<file path="src/rtl/johnson_pkg.sv">
// Shared types and pure helpers for the Johnson step sequencer.
// The helpers work on a JW_MAX-bit container, so any register width up to JW_MAX can use them.
package johnson_pkg;

  typedef enum logic [1:0] {
    IDLE = 2'd0,
    RUN  = 2'd1,
    DONE = 2'd2
  } state_t;

  localparam logic DIR_FWD = 1'b0;
  localparam logic DIR_REV = 1'b1;
  localparam int   JW_MAX  = 32;

  // Bits of code at position w and above must be zero; the result keeps them zero.
  function automatic logic [JW_MAX-1:0] johnson_next(input logic [JW_MAX-1:0] code,
                                                     input int w,
                                                     input logic dir);
    logic [JW_MAX-1:0] mask;
    logic [JW_MAX-1:0] top;
    logic [JW_MAX-1:0] res;
    mask = ~({JW_MAX{1'b1}} << w);
    top  = code >> (w - 1);
    if (dir == DIR_FWD)
      res = (code >> 1) | ({{(JW_MAX-1){1'b0}}, ~code[0]} << (w - 1));
    else
      res = (code << 1) | {{(JW_MAX-1){1'b0}}, ~top[0]};
    return res & mask;
  endfunction

  function automatic logic johnson_valid(input logic [JW_MAX-1:0] code, input int w);
    logic [JW_MAX-1:0] edges;
    edges = (code ^ (code >> 1)) & ~({JW_MAX{1'b1}} << (w - 1));
    return ($countones(edges) <= 1);
  endfunction

endpackage

</file>
<file path="src/rtl/johnson_step_core.sv">
// Phase register of the Johnson generator: advances one code per step_en in the given direction.
// With JOHNSON_SELF_CORRECT_EN defined, an illegal code is forced back to zero and err pulses.
module johnson_step_core
  import johnson_pkg::*;
#(
  parameter int WIDTH = 4
) (
  input  logic             clk,
  input  logic             reset,
  input  logic             step_en,
  input  logic             dir,
  output logic [WIDTH-1:0] phase,
  output logic             err
);

  logic [WIDTH-1:0] phase_q;
  logic [WIDTH-1:0] next_code;

  always_comb begin
    next_code = WIDTH'(johnson_next(JW_MAX'(phase_q), WIDTH, dir));
  end

`ifdef JOHNSON_SELF_CORRECT_EN
  logic err_q;

  // Recovery beats a pending step; the step still counts upstream.
  always_ff @(posedge clk) begin
    if (reset) begin
      phase_q <= '0;
      err_q   <= 1'b0;
    end else if (!johnson_valid(JW_MAX'(phase_q), WIDTH)) begin
      phase_q <= '0;
      err_q   <= 1'b1;
    end else begin
      err_q <= 1'b0;
      if (step_en)
        phase_q <= next_code;
    end
  end

  assign err = err_q;
`else
  always_ff @(posedge clk) begin
    if (reset)
      phase_q <= '0;
    else if (step_en)
      phase_q <= next_code;
  end

  assign err = 1'b0;
`endif

  assign phase = phase_q;

endmodule

</file>
<file path="src/rtl/johnson_step_sequencer.sv">
// Command-driven sequencer: issues a counted, rate-divided run of Johnson phase steps per command.
// Optional illegal-code recovery in the phase core is enabled by JOHNSON_SELF_CORRECT_EN.
module johnson_step_sequencer
  import johnson_pkg::*;
#(
  parameter int WIDTH  = 4,
  parameter int STEP_W = 16,
  parameter int DIV_W  = 16
) (
  input  logic              clk,
  input  logic              reset,
  input  logic              cmd_valid,
  output logic              cmd_ready,
  input  logic              cmd_dir,
  input  logic [STEP_W-1:0] cmd_steps,
  input  logic [DIV_W-1:0]  cmd_div,
  input  logic              abort,
  output logic [WIDTH-1:0]  phase,
  output logic              step_pulse,
  output logic              busy,
  output logic              done,
  output logic              aborted,
  output logic              err
);

  state_t            state, state_nx;
  logic              dir_q;
  logic [STEP_W-1:0] remaining;
  logic [DIV_W-1:0]  div_q;
  logic [DIV_W-1:0]  divider;
  logic              accept;
  logic              tick;
  logic              step_pulse_q;
  logic              aborted_q;

  assign accept = (state == IDLE) && cmd_valid;
  // Abort suppresses a coinciding step; the run ends one cycle after its last step.
  assign tick   = (state == RUN) && !abort && (remaining != '0) && (divider == '0);

  always_comb begin
    state_nx = state;
    case (state)
      IDLE:    if (cmd_valid) state_nx = (cmd_steps == '0) ? DONE : RUN;
      RUN:     if (abort || (remaining == '0)) state_nx = DONE;
      DONE:    state_nx = IDLE;
      default: state_nx = IDLE;
    endcase
  end

  always_ff @(posedge clk) begin
    if (reset) begin
      state        <= IDLE;
      dir_q        <= DIR_FWD;
      remaining    <= '0;
      div_q        <= '0;
      divider      <= '0;
      step_pulse_q <= 1'b0;
      aborted_q    <= 1'b0;
    end else begin
      state        <= state_nx;
      step_pulse_q <= tick;
      aborted_q    <= (state == RUN) && abort;
      if (accept) begin
        dir_q     <= cmd_dir;
        div_q     <= cmd_div;
        divider   <= cmd_div;
        remaining <= cmd_steps;
      end else if (tick) begin
        remaining <= remaining - STEP_W'(1);
        divider   <= div_q;
      end else if ((state == RUN) && (divider != '0)) begin
        divider <= divider - DIV_W'(1);
      end
    end
  end

  johnson_step_core #(
    .WIDTH (WIDTH)
  ) u_core (
    .clk     (clk),
    .reset   (reset),
    .step_en (tick),
    .dir     (dir_q),
    .phase   (phase),
    .err     (err)
  );

  assign cmd_ready  = (state == IDLE) && !reset;
  assign busy       = (state == RUN) && !reset;
  assign done       = (state == DONE) && !reset;
  assign aborted    = aborted_q && !reset;
  assign step_pulse = step_pulse_q;

endmodule
</file>
<file path="config.mk">
export PLATFORM = ihp-sg13g2
export DESIGN_NAME = johnson_step_sequencer
export DESIGN_NICKNAME = d
export VERILOG_FILES = /design/src/rtl/johnson_pkg.sv /design/src/rtl/johnson_step_core.sv /design/src/rtl/johnson_step_sequencer.sv
export SDC_FILE = /design/constraint.sdc
export NUM_CORES = 1
export LEC_CHECK = 0
export CORE_AREA = 18 18 133 182
export DETAILED_ROUTE_END_ITERATION = 8
export DIE_AREA = 0 0 151 200
export DONT_BUFFER_PORTS = 1
export GPL_ROUTABILITY_DRIVEN = 0
export GPL_TIMING_DRIVEN = 0
export PLACE_DENSITY_LB_ADDON = 0.15
export SYNTH_ARGS = -nofsm -noshare
export SYNTH_HDL_FRONTEND = slang
export SYNTH_HIERARCHICAL = 1
export SYNTH_SLANG_ARGS = --single-unit
export TNS_END_PERCENT = 100
</file>
<file path="constraint.sdc">
create_clock -name clk -period 1.8 [get_ports clk]
set_input_delay 0.36 -clock clk [delete_from_list [all_inputs] [get_ports clk]]
set_output_delay 0.36 -clock clk [all_outputs]
set_load 0.02 [all_outputs]
</file>
==> results of run 1 <==
-- routing by layer --
layer   up-vias  track usage  routed length [um]
Metal1     1618            -                   -
Metal2     1433        0.178                7680
Metal3       93        0.102                6140
Metal4        0            0                 708
Metal5        -            0                   0
-- final cells by class --
type | instances | area (um^2) | share of cell area
Timing Repair Buffer | 25 | 209 | 0.0282
Clock inverter | 7 | 38.1 | 0.00515
Multi-Input combinational cell | 304 | 2910 | 0.394
Clock buffer | 17 | 749 | 0.101
Sequential cell | 57 | 2790 | 0.377
Inverter | 14 | 78.0 | 0.0105
Tie cell | 58 | 421 | 0.0569
Buffer | 23 | 200 | 0.0270
-- power groups by stage --
| stage | Sequential, mW | Combinational (mW) | Clock (mW) |
|---|---|---|---|
| after floorplan | 1.95 | 0.384 | 0 |
| after global placement | 1.97 | 0.498 | 0 |
| after detailed placement | 1.98 | 0.530 | 0 |
| after CTS | 1.96 | 0.536 | 1.89 |
| after global routing | 1.97 | 0.618 | 1.94 |
| final | 1.96 | 0.547 | 1.85 |
-- flip-flops by register name, indices dropped and copies added, names as in the netlist --
signal,count
state,2
div_q,16
u_core/phase,4
dir_q,1
divider,16
remaining,16
step_pulse,1
aborted_q,1
-- logic make-up (layout without fill, tap and decap cells) --
group / Yosys count / after routing / synth area share
AO/OA/AOI/OAI: 108 / 108 / 0.167
other: 3 / 58 / 0.00364
XOR/XNOR: 15 / 15 / 0.0364
buffers and inverters: 37 / 86 / 0.0461
AND/OR/NAND/NOR: 181 / 181 / 0.280
flip-flops: 57 / 57 / 0.467
-- cells in the mapped netlist (7+ instances only) --
cell	number	area, um^2
a21oi_1	61	553
and2_1	7	63.5
and4_1	10	145
buf_1	19	138
dfrbpq_1	57	2790
inv_1	14	76.2
nand2_1	46	334
nand2b_1	10	90.7
nand3_1	8	72.6
nor2_1	27	196
nor3_1	22	200
nor4_1	21	229
o21ai_1	40	363
or2_1	9	81.6
xnor2_1	12	174
-- worst paths after layout --
path | cells past startpoint | startpoint | to
max reg2reg | 11 | divider[2]$_SDFFE_PP0P_ | u_core/phase[0]$_SDFFE_PP0P_
min reg2reg | 2 | div_q[6]$_SDFFE_PP0P_ | div_q[6]$_SDFFE_PP0P_
min | 1 | reset | u_core/phase[0]$_SDFFE_PP0P_
max | 11 | divider[2]$_SDFFE_PP0P_ | u_core/phase[0]$_SDFFE_PP0P_
-- timing repair --
| action | CTS | global route |
|---|---|---|
| setup endpoints to repair | 28 | 25 |
| hold endpoints to repair | 0 | 0 |
| gates resized for setup | 5 | 6 |
| setup buffers | 1 | 3 |
| pin swaps | 1 | 3 |
==> metrics, run 1 <==
Root Buffer=buf_8; dpl cell area=between 6000 and 7000 um^2; final setup margin=0.0922 ns; Clock Power Share=0.424; number of max-cap violations=0; CP cell instances=nor4_2, and4_1, buf_4, nand3_1, or2_1, buf_4, buf_8, buf_4, inv_2, nand3_1, a21oi_1; syn avg cell area=around 15 um^2; most common cell after layout, fill and taps aside=a21oi_1; via count=~3100; DRT Pass-1 Iters=4; min Tclk post-route=between 1.5 and 2 ns; synthesis-to-layout area growth=23.7%; clock latency on the worst-skew pair=0.29 ns; switching power share of the total=0.212; PnR Total Power=approximately 4.4 mW; Netlist Area Pre-Place=approximately 6000 um^2; Main synth FF type=dfrbpq_1; Fin Hold WS=0.116 ns; drt via density=6.23; # DRC=0; largest net degree at the start of global routing=17; power share of the sequential group=0.451; outcome=complete, but fails checks; reg2reg setup slack=0.09 ns; Worst VDD drop=between 15000 and 20000 uV; Final Skew=0.00649 ns; Clock H-tree levels=4; CTS Buf Count=17; Tightest Pin Transition=roughly 0.37 ns; Max stage delay cell, worst path=nor4_2; max frequency=about 590 MHz; failing checks=max-fanout violations; final setup vio count=0; Die Y=~200 um; number of port buffers=0; setup TNS=0 ns; Clock Path Buffers=2; Yosys reg bits=between 50 and 60; Final ANT Viol Nets=0; Hold Vio Cnt, Final=0; PD cells=between 500 and 600 nW/um^2; pre-CTS setup slack=-0.360 ns; P_leak=between 700 and 800 nW; nets=roughly 540; P_sw=0.925 mW; Layout Cell Area excl Fill=approximately 7400 um^2; clock-pin transition on the worst setup and hold timing paths=0.03 ns; gr ovfl total=0; Post-Layout Cell Count=around 510; Hold Path Class=input pin to register; antenna fix cells=0; Critical Path AT=between 1.5 and 2 ns; Setup crit start kind=register; Comb power frac=0.126; final core utilization=0.397; CTS tree=done; initial antenna violation count=0; WL/cell=about 29 um; CP Max Fanout=8; Filler cells=roughly 1200; initial drt markers=187; Worst slew margin=0.851; chip width=~150 um; Final Cycle Share=0.949; cell-internal power=approximately 3.4 mW; Sink Count=57; register area share after synthesis=0.467; core area=about 19000 um^2; Row Count=43; Top delay family on crit path=simple AND/OR/NAND/NOR gates; CP required=slightly below 2 ns; first-pass GRT wire length=between 20000 and 25000 um; number of global-route vias before repair=about 3000; Setup CP Type=register to register; Final Max Tran Viols=0; initial core utilization=0.321; most used cell, CP=buf_4; Tap Count=0; largest stage delay on the critical path=~0.25 ns; Syn Inst Count=between 400 and 500; Worst Setup End Kind=register; max-fanout violation count=1; placed cell count=approximately 480; GRT Util Overall=0.0680; final WL=14500 um; most frequent cells in the layout=a21oi_1, dfrbpq_1, tiehi, nand2_1, o21ai_1; Yosys Warn Count=4; Buffers & Inverters on Critical Path=5; share of cells above drive strength 1=0.0653; Unique masters post-synth=31; Die Footprint=a little over 30000 um^2; HPWL after detailed placement=about 11000 um; hold buffer count at cts=0; IO Count=47
(Power assumes the default switching activity.)
==> run 2, diff against run 1 <==
==> constraint.sdc (replaced) <==
create_clock -name clk -period 1.95 [get_ports clk]
set_input_delay 0.39 -clock clk [delete_from_list [all_inputs] [get_ports clk]]
set_output_delay 0.39 -clock clk [all_outputs]
set_load 0.02 [all_outputs]
==> run 2 against run 1 <==
Core utilization shrank 0.20 points. Setup slack gained 0.038 ns. Highest routed layer unchanged. Largest cell class unchanged. Cell count shrank 0.20%. Die area is the same. Power shrank 7.8%. The flow still finishes with violations (max-fanout violations).
==> metrics, run 2 (synthesis gave the netlist of run 1 again) <==
outcome=complete, but fails checks; failing checks=max-fanout violations; Worst Setup End Kind=register; Root Buffer=buf_8; unrepaired setup endpoints after global routing=false; clock latency on the worst-skew pair=about 0.3 ns; share of cells above drive strength 1=0.0536; antenna fix cells=0; Worst slew margin=0.853; most common cell after layout, fill and taps aside=a21oi_1; number of port buffers=0; Clock Path Buffers=2; Metal2 wire length=just under 8000 um; RR Startpoint=remaining[0]$_SDFFE_PP0P_; setup TNS=0 ns; clock-pin transition on the worst setup and hold timing paths=roughly 0.03 ns; initial drt markers=about 190; nets=approximately 540; # DRC=0; Row Count=43; HPWL after detailed placement=roughly 11000 um; CTS tree=done; CP cell instances=or4_1, or4_1, nor2_2, buf_1, or2_1, buf_4, buf_8, buf_2, inv_2, nand2b_1, a21oi_1; Final ANT Viol Nets=0; Hold Vio Cnt, Final=0; GRT Util Overall=0.0680; DRT Pass-1 Iters=4; Final Cycle Share=0.933; Max stage delay cell, worst path=or4_1; Routed Metal3 length=between 6000 and 7000 um; Critical Path AT=around 2 ns; top flop regs=div_q (16), divider (16), remaining (16); IO Count=between 40 and 50; CTS Buf Count=17; final WL=14400 um; worst reg-to-reg path cell count=11; Setup crit start kind=register; number of max-cap violations=0; PD cells=around 550 nW/um^2; Tightest Pin Transition=0.367 ns; largest net degree at the start of global routing=17; PnR Total Power=around 4.0 mW; max-fanout violation count=1; pre-CTS setup slack=-0.210 ns; P_leak=around 740 nW; Hold Path Stages=1; CP Depth=11; Metal4 WL post-DR=just under 600 um; initial core utilization=0.321; initial antenna violation count=0; first-pass GRT wire length=between 20000 and 25000 um; reg2reg setup slack=0.13 ns; Critical Path Start=remaining[0]$_SDFFE_PP0P_; WL/cell=about 29 um; Die Y=200 um; Worst VDD drop=18300 uV; CP Max Fanout=8; largest stage delay on the critical path=between 0.2 and 0.25 ns; gr ovfl total=0; Setup crit end=u_core/phase[3]$_SDFFE_PP0P_; Die Footprint=about 30000 um^2; core area=between 15000 and 20000 um^2; max frequency=roughly 550 MHz; CP required=approximately 2.1 ns; Final Max Tran Viols=0; Clock H-tree levels=4; Hold Path Class=input pin to register; r2r endpoint=u_core/phase[3]$_SDFFE_PP0P_; min Tclk post-route=1.82 ns; synthesis-to-layout area growth=23.1%; Tap Count=0; Final Skew=approximately 0.011 ns; Setup CP Type=register to register; Buffers & Inverters on Critical Path=5; final setup vio count=0; Top delay family on crit path=simple AND/OR/NAND/NOR gates; Sink Count=57; via count=~3100; chip width=~150 um; number of global-route vias before repair=approximately 3000; final setup margin=roughly 0.13 ns; most frequent cells in the layout=a21oi_1, dfrbpq_1, tiehi, nand2_1, buf_1; drt via density=slightly above 6; most used cell, CP=or4_1
## run 2: cell count changes in the layout (fill, tap and decap cells not counted)
| cell | change |
|---|---|
| a21oi_1 | +1 |
| buf_4 | -3 |
| a21oi_2 | -1 |
| buf_2 | -2 |
| buf_1 | +4 |
## run 2: repair_timing
action | 4_1_cts | 5_1_grt
pin swaps | 0 | 1
hold endpoints to repair | 0 | 0
gates resized for setup | 3 | 1
gates cloned | 0 | 0
setup buffers | 1 | 2
endpoints found under the setup margin | 10 | 13
hold buffers | 0 | 0
## run 2: how the worst min path moves through the flow
stage / startpoint / endpoint / slack, ns
after floorplan: divider[12]$_SDFFE_PP0P_ / divider[12]$_SDFFE_PP0P_ / 0.28
after global placement: divider[12]$_SDFFE_PP0P_ / divider[12]$_SDFFE_PP0P_ / 0.28
after detailed placement: div_q[6]$_SDFFE_PP0P_ / div_q[6]$_SDFFE_PP0P_ / 0.29
after CTS: reset / u_core/phase[0]$_SDFFE_PP0P_ / 0.13
after global routing: reset / u_core/phase[0]$_SDFFE_PP0P_ / 0.10
final: reset / u_core/phase[0]$_SDFFE_PP0P_ / 0.14
## run 2: worst register-to-register path, delay by kind of cell (launching register included)
family,cells,stage delay [ns]
buf+inv,5,0.65
flops,1,0.21
compound gates,1,0.07
simple gates,5,0.78
## run 2: area by class of cell
class | instances | area [um^2]
flip-flops and latches | 57 | 2790
clock inverters | 7 | 38.1
plain buffers | 23 | 200
clock buffers | 17 | 749
multi-input cells | 304 | 2910
inverters | 14 | 78.0
repair buffers | 24 | 176
fillers | 1205 | 11300
tie cells | 58 | 421
## run 2: per-stage QoR
step                area, um^2   util  std cells  hold slack, ns
finish                    7360  0.395        504           0.141
CTS                       7340  0.394        502           0.125
detailed placement        6530  0.350        477           0.294
floorplan                 6380      -        456           0.275
global route              7360  0.395        504           0.103
global placement          6380  0.342        456           0.285
## run 2: report_power, final
part / switching (mW) / internal, mW
Combinational: 0.313 / 0.185
Clock: 0.471 / 1.24
Sequential: 0.0702 / 1.74
Total: 0.854 / 3.16
## run 2: layer usage
metal,global-route usage,vias up,part of all wire
Metal3,0.102,75,0.43
Metal2,0.178,1445,0.53
Metal4,0,0,0.041
Metal5,0,-,0
Metal1,-,1613,-
==> run 3, diff against run 2 <==
--- a/config.mk
+++ b/config.mk
@@ -5,6 +5,7 @@
 export SDC_FILE = /design/constraint.sdc
 export NUM_CORES = 1
 export LEC_CHECK = 0
+export CAP_MARGIN = 20
 export CORE_AREA = 18 18 133 182
 export DETAILED_ROUTE_END_ITERATION = 8
 export DIE_AREA = 0 0 151 200
@@ -12,6 +13,7 @@
 export GPL_ROUTABILITY_DRIVEN = 0
 export GPL_TIMING_DRIVEN = 0
 export PLACE_DENSITY_LB_ADDON = 0.15
+export SETUP_SLACK_MARGIN = 0.3
 export SYNTH_ARGS = -nofsm -noshare
 export SYNTH_HDL_FRONTEND = slang
 export SYNTH_HIERARCHICAL = 1
==> constraint.sdc (replaced) <==
create_clock -name clk -period 1.8 [get_ports clk]
set_input_delay 0.36 -clock clk [delete_from_list [all_inputs] [get_ports clk]]
set_output_delay 0.36 -clock clk [all_outputs]
set_load 0.02 [all_outputs]
==> run 3 against run 2 <==
The run still ends with max-fanout violations unresolved. First-iteration DRC count shrank 9.9%. Via count grew 1.5%. Flip-flop and latch count is the same. Die area is the same. Setup slack gained 0.15 ns. Cell count grew 4.6%. Hold slack lost 0.030 ns. Core utilization grew 2.8 points. Sequential power grew 9%. Critical path type unchanged. Largest cell class unchanged.
==> metrics, run 3 (synthesis gave the netlist of run 1 again) <==
CP Depth=10; GR peak layer=Metal2; drt via density=6.03; Setup CP Type=register to register; Metal2 Use GR=0.187; nets=559; final setup vio count=0; PD cells=roughly 570 nW/um^2; first-pass GRT wire length=roughly 23000 um; HPWL after detailed placement=around 11000 um; Hold Vio Cnt, Final=0; Fin Hold WS=~0.11 ns; Setup crit start kind=register; Hold Path Stages=1; antenna fix cells=0; synthesis-to-layout area growth=31.9%; outcome=complete, but fails checks; final WL=around 15000 um; Filler cells=between 1000 and 1500; Final Max Tran Viols=0; CP Max Fanout=8; PnR Total Power=4.46 mW; max-fanout violation count=1; Tap Count=0; gr ovfl total=0; Worst VDD drop=between 9000 and 10000 uV; IO Count=47; Sink Count=57; Metal3 usage=0.106; # DRC=0; Worst Setup End Kind=register; chip width=about 150 um; Max stage delay cell, worst path=or4_1; Worst slew margin=0.889; worst reg-to-reg path cell count=10; largest stage delay on the critical path=approximately 0.23 ns; Tightest Pin Transition=~0.28 ns; P_leak=715 nW; Final Cycle Share=0.845; core area=18600 um^2; WL/cell=~29 um; hold buffer count at cts=0; Root Buffer=buf_8; Hold Path Class=input pin to register; most frequent cells in the layout=a21oi_1, tiehi, dfrbpq_1, buf_1, nand2_1; most common cell after layout, fill and taps aside=a21oi_1; Metal4 GRT Util=0.00314; Die Y=around 200 um; Top delay family on crit path=simple AND/OR/NAND/NOR gates; initial core utilization=0.321; initial antenna violation count=0; share of cells above drive strength 1=0.140; clock latency on the worst-skew pair=~0.30 ns; number of global-route vias before repair=approximately 3200; largest net degree at the start of global routing=17; via count=approximately 3200; number of max-cap violations=0; Critical Path AT=1.67 ns; final core utilization=0.423; max frequency=around 660 MHz; Die Footprint=30200 um^2; CP cell instances=or4_1, or4_1, nor2_2, buf_8, or2_1, buf_8, buf_16, buf_16, o21ai_1, nor4_1; CTS tree=done; CP required=between 1.5 and 2 ns; CTS Buf Count=17; initial drt markers=approximately 170; Clock H-tree levels=4; number of port buffers=0; Row Count=43; failing checks=max-fanout violations; min Tclk post-route=approximately 1.5 ns; Final ANT Viol Nets=0; Buffers & Inverters on Critical Path=4; DRT Pass-1 Iters=4; unrepaired setup endpoints after global routing=true; Final Skew=roughly 0.0098 ns; top flop regs=div_q (16), divider (16), remaining (16); clock-pin transition on the worst setup and hold timing paths=0.03 ns; GRT Util Overall=0.0718; Clock Path Buffers=2
==> run 3: metal layers <==
layer   vias up  share of wire  routed length (um)
Metal1     1655              -                   -
Metal2     1423           0.54                8170
Metal3      100           0.41                6230
Metal4        2          0.044                 664
Metal5        -         0.0012                  18
==> run 3: path summary, 6_finish.rpt <==
path	from	to	slack (ns)
max	remaining[1]$_SDFFE_PP0P_	divider[2]$_SDFFE_PP0P_	0.28
min reg2reg	div_q[4]$_SDFFE_PP0P_	div_q[4]$_SDFFE_PP0P_	0.30
max reg2reg	remaining[1]$_SDFFE_PP0P_	divider[2]$_SDFFE_PP0P_	0.28
min	reset	u_core/phase[3]$_SDFFE_PP0P_	0.11
==> run 3: final cells by class <==
class / instances / area, um^2 / area share
buffer: 23 / 247 / 0.0313
clock buffer: 17 / 749 / 0.0950
clock inverter: 7 / 38.1 / 0.00483
inverter: 14 / 88.9 / 0.0113
multi-input combinational: 304 / 3020 / 0.383
sequential: 57 / 2810 / 0.356
tie: 58 / 421 / 0.0534
timing repair buffer: 47 / 512 / 0.0649
==> run 3: repair_timing <==
action                                  4_1_cts  5_1_grt
hold endpoints to repair                      0        0
resized for setup                            39       29
gates cloned                                  0        0
setup buffers                                18        8
endpoints found under the setup margin       52       52
pin swaps                                    11       10
==> run 3: per-stage QoR <==
step	setup TNS, ns	area, um^2	setup slack, ns	instances
final	0	7890	0.279	527
after global routing	0	7890	0.194	527
after CTS	0	7670	0.283	519
after detailed placement	-3.46	6530	-0.302	477
after global placement	-0.0246	6380	-0.0246	456
after floorplan	0	6380	0.348	456
==> run 3: power breakdown <==
| part | internal [mW] | switching, mW | total [mW] |
|---|---|---|---|
| combinational | 0.265 | 0.375 | 0.639 |
| clock | 1.34 | 0.515 | 1.86 |
| sequential | 1.89 | 0.0761 | 1.97 |
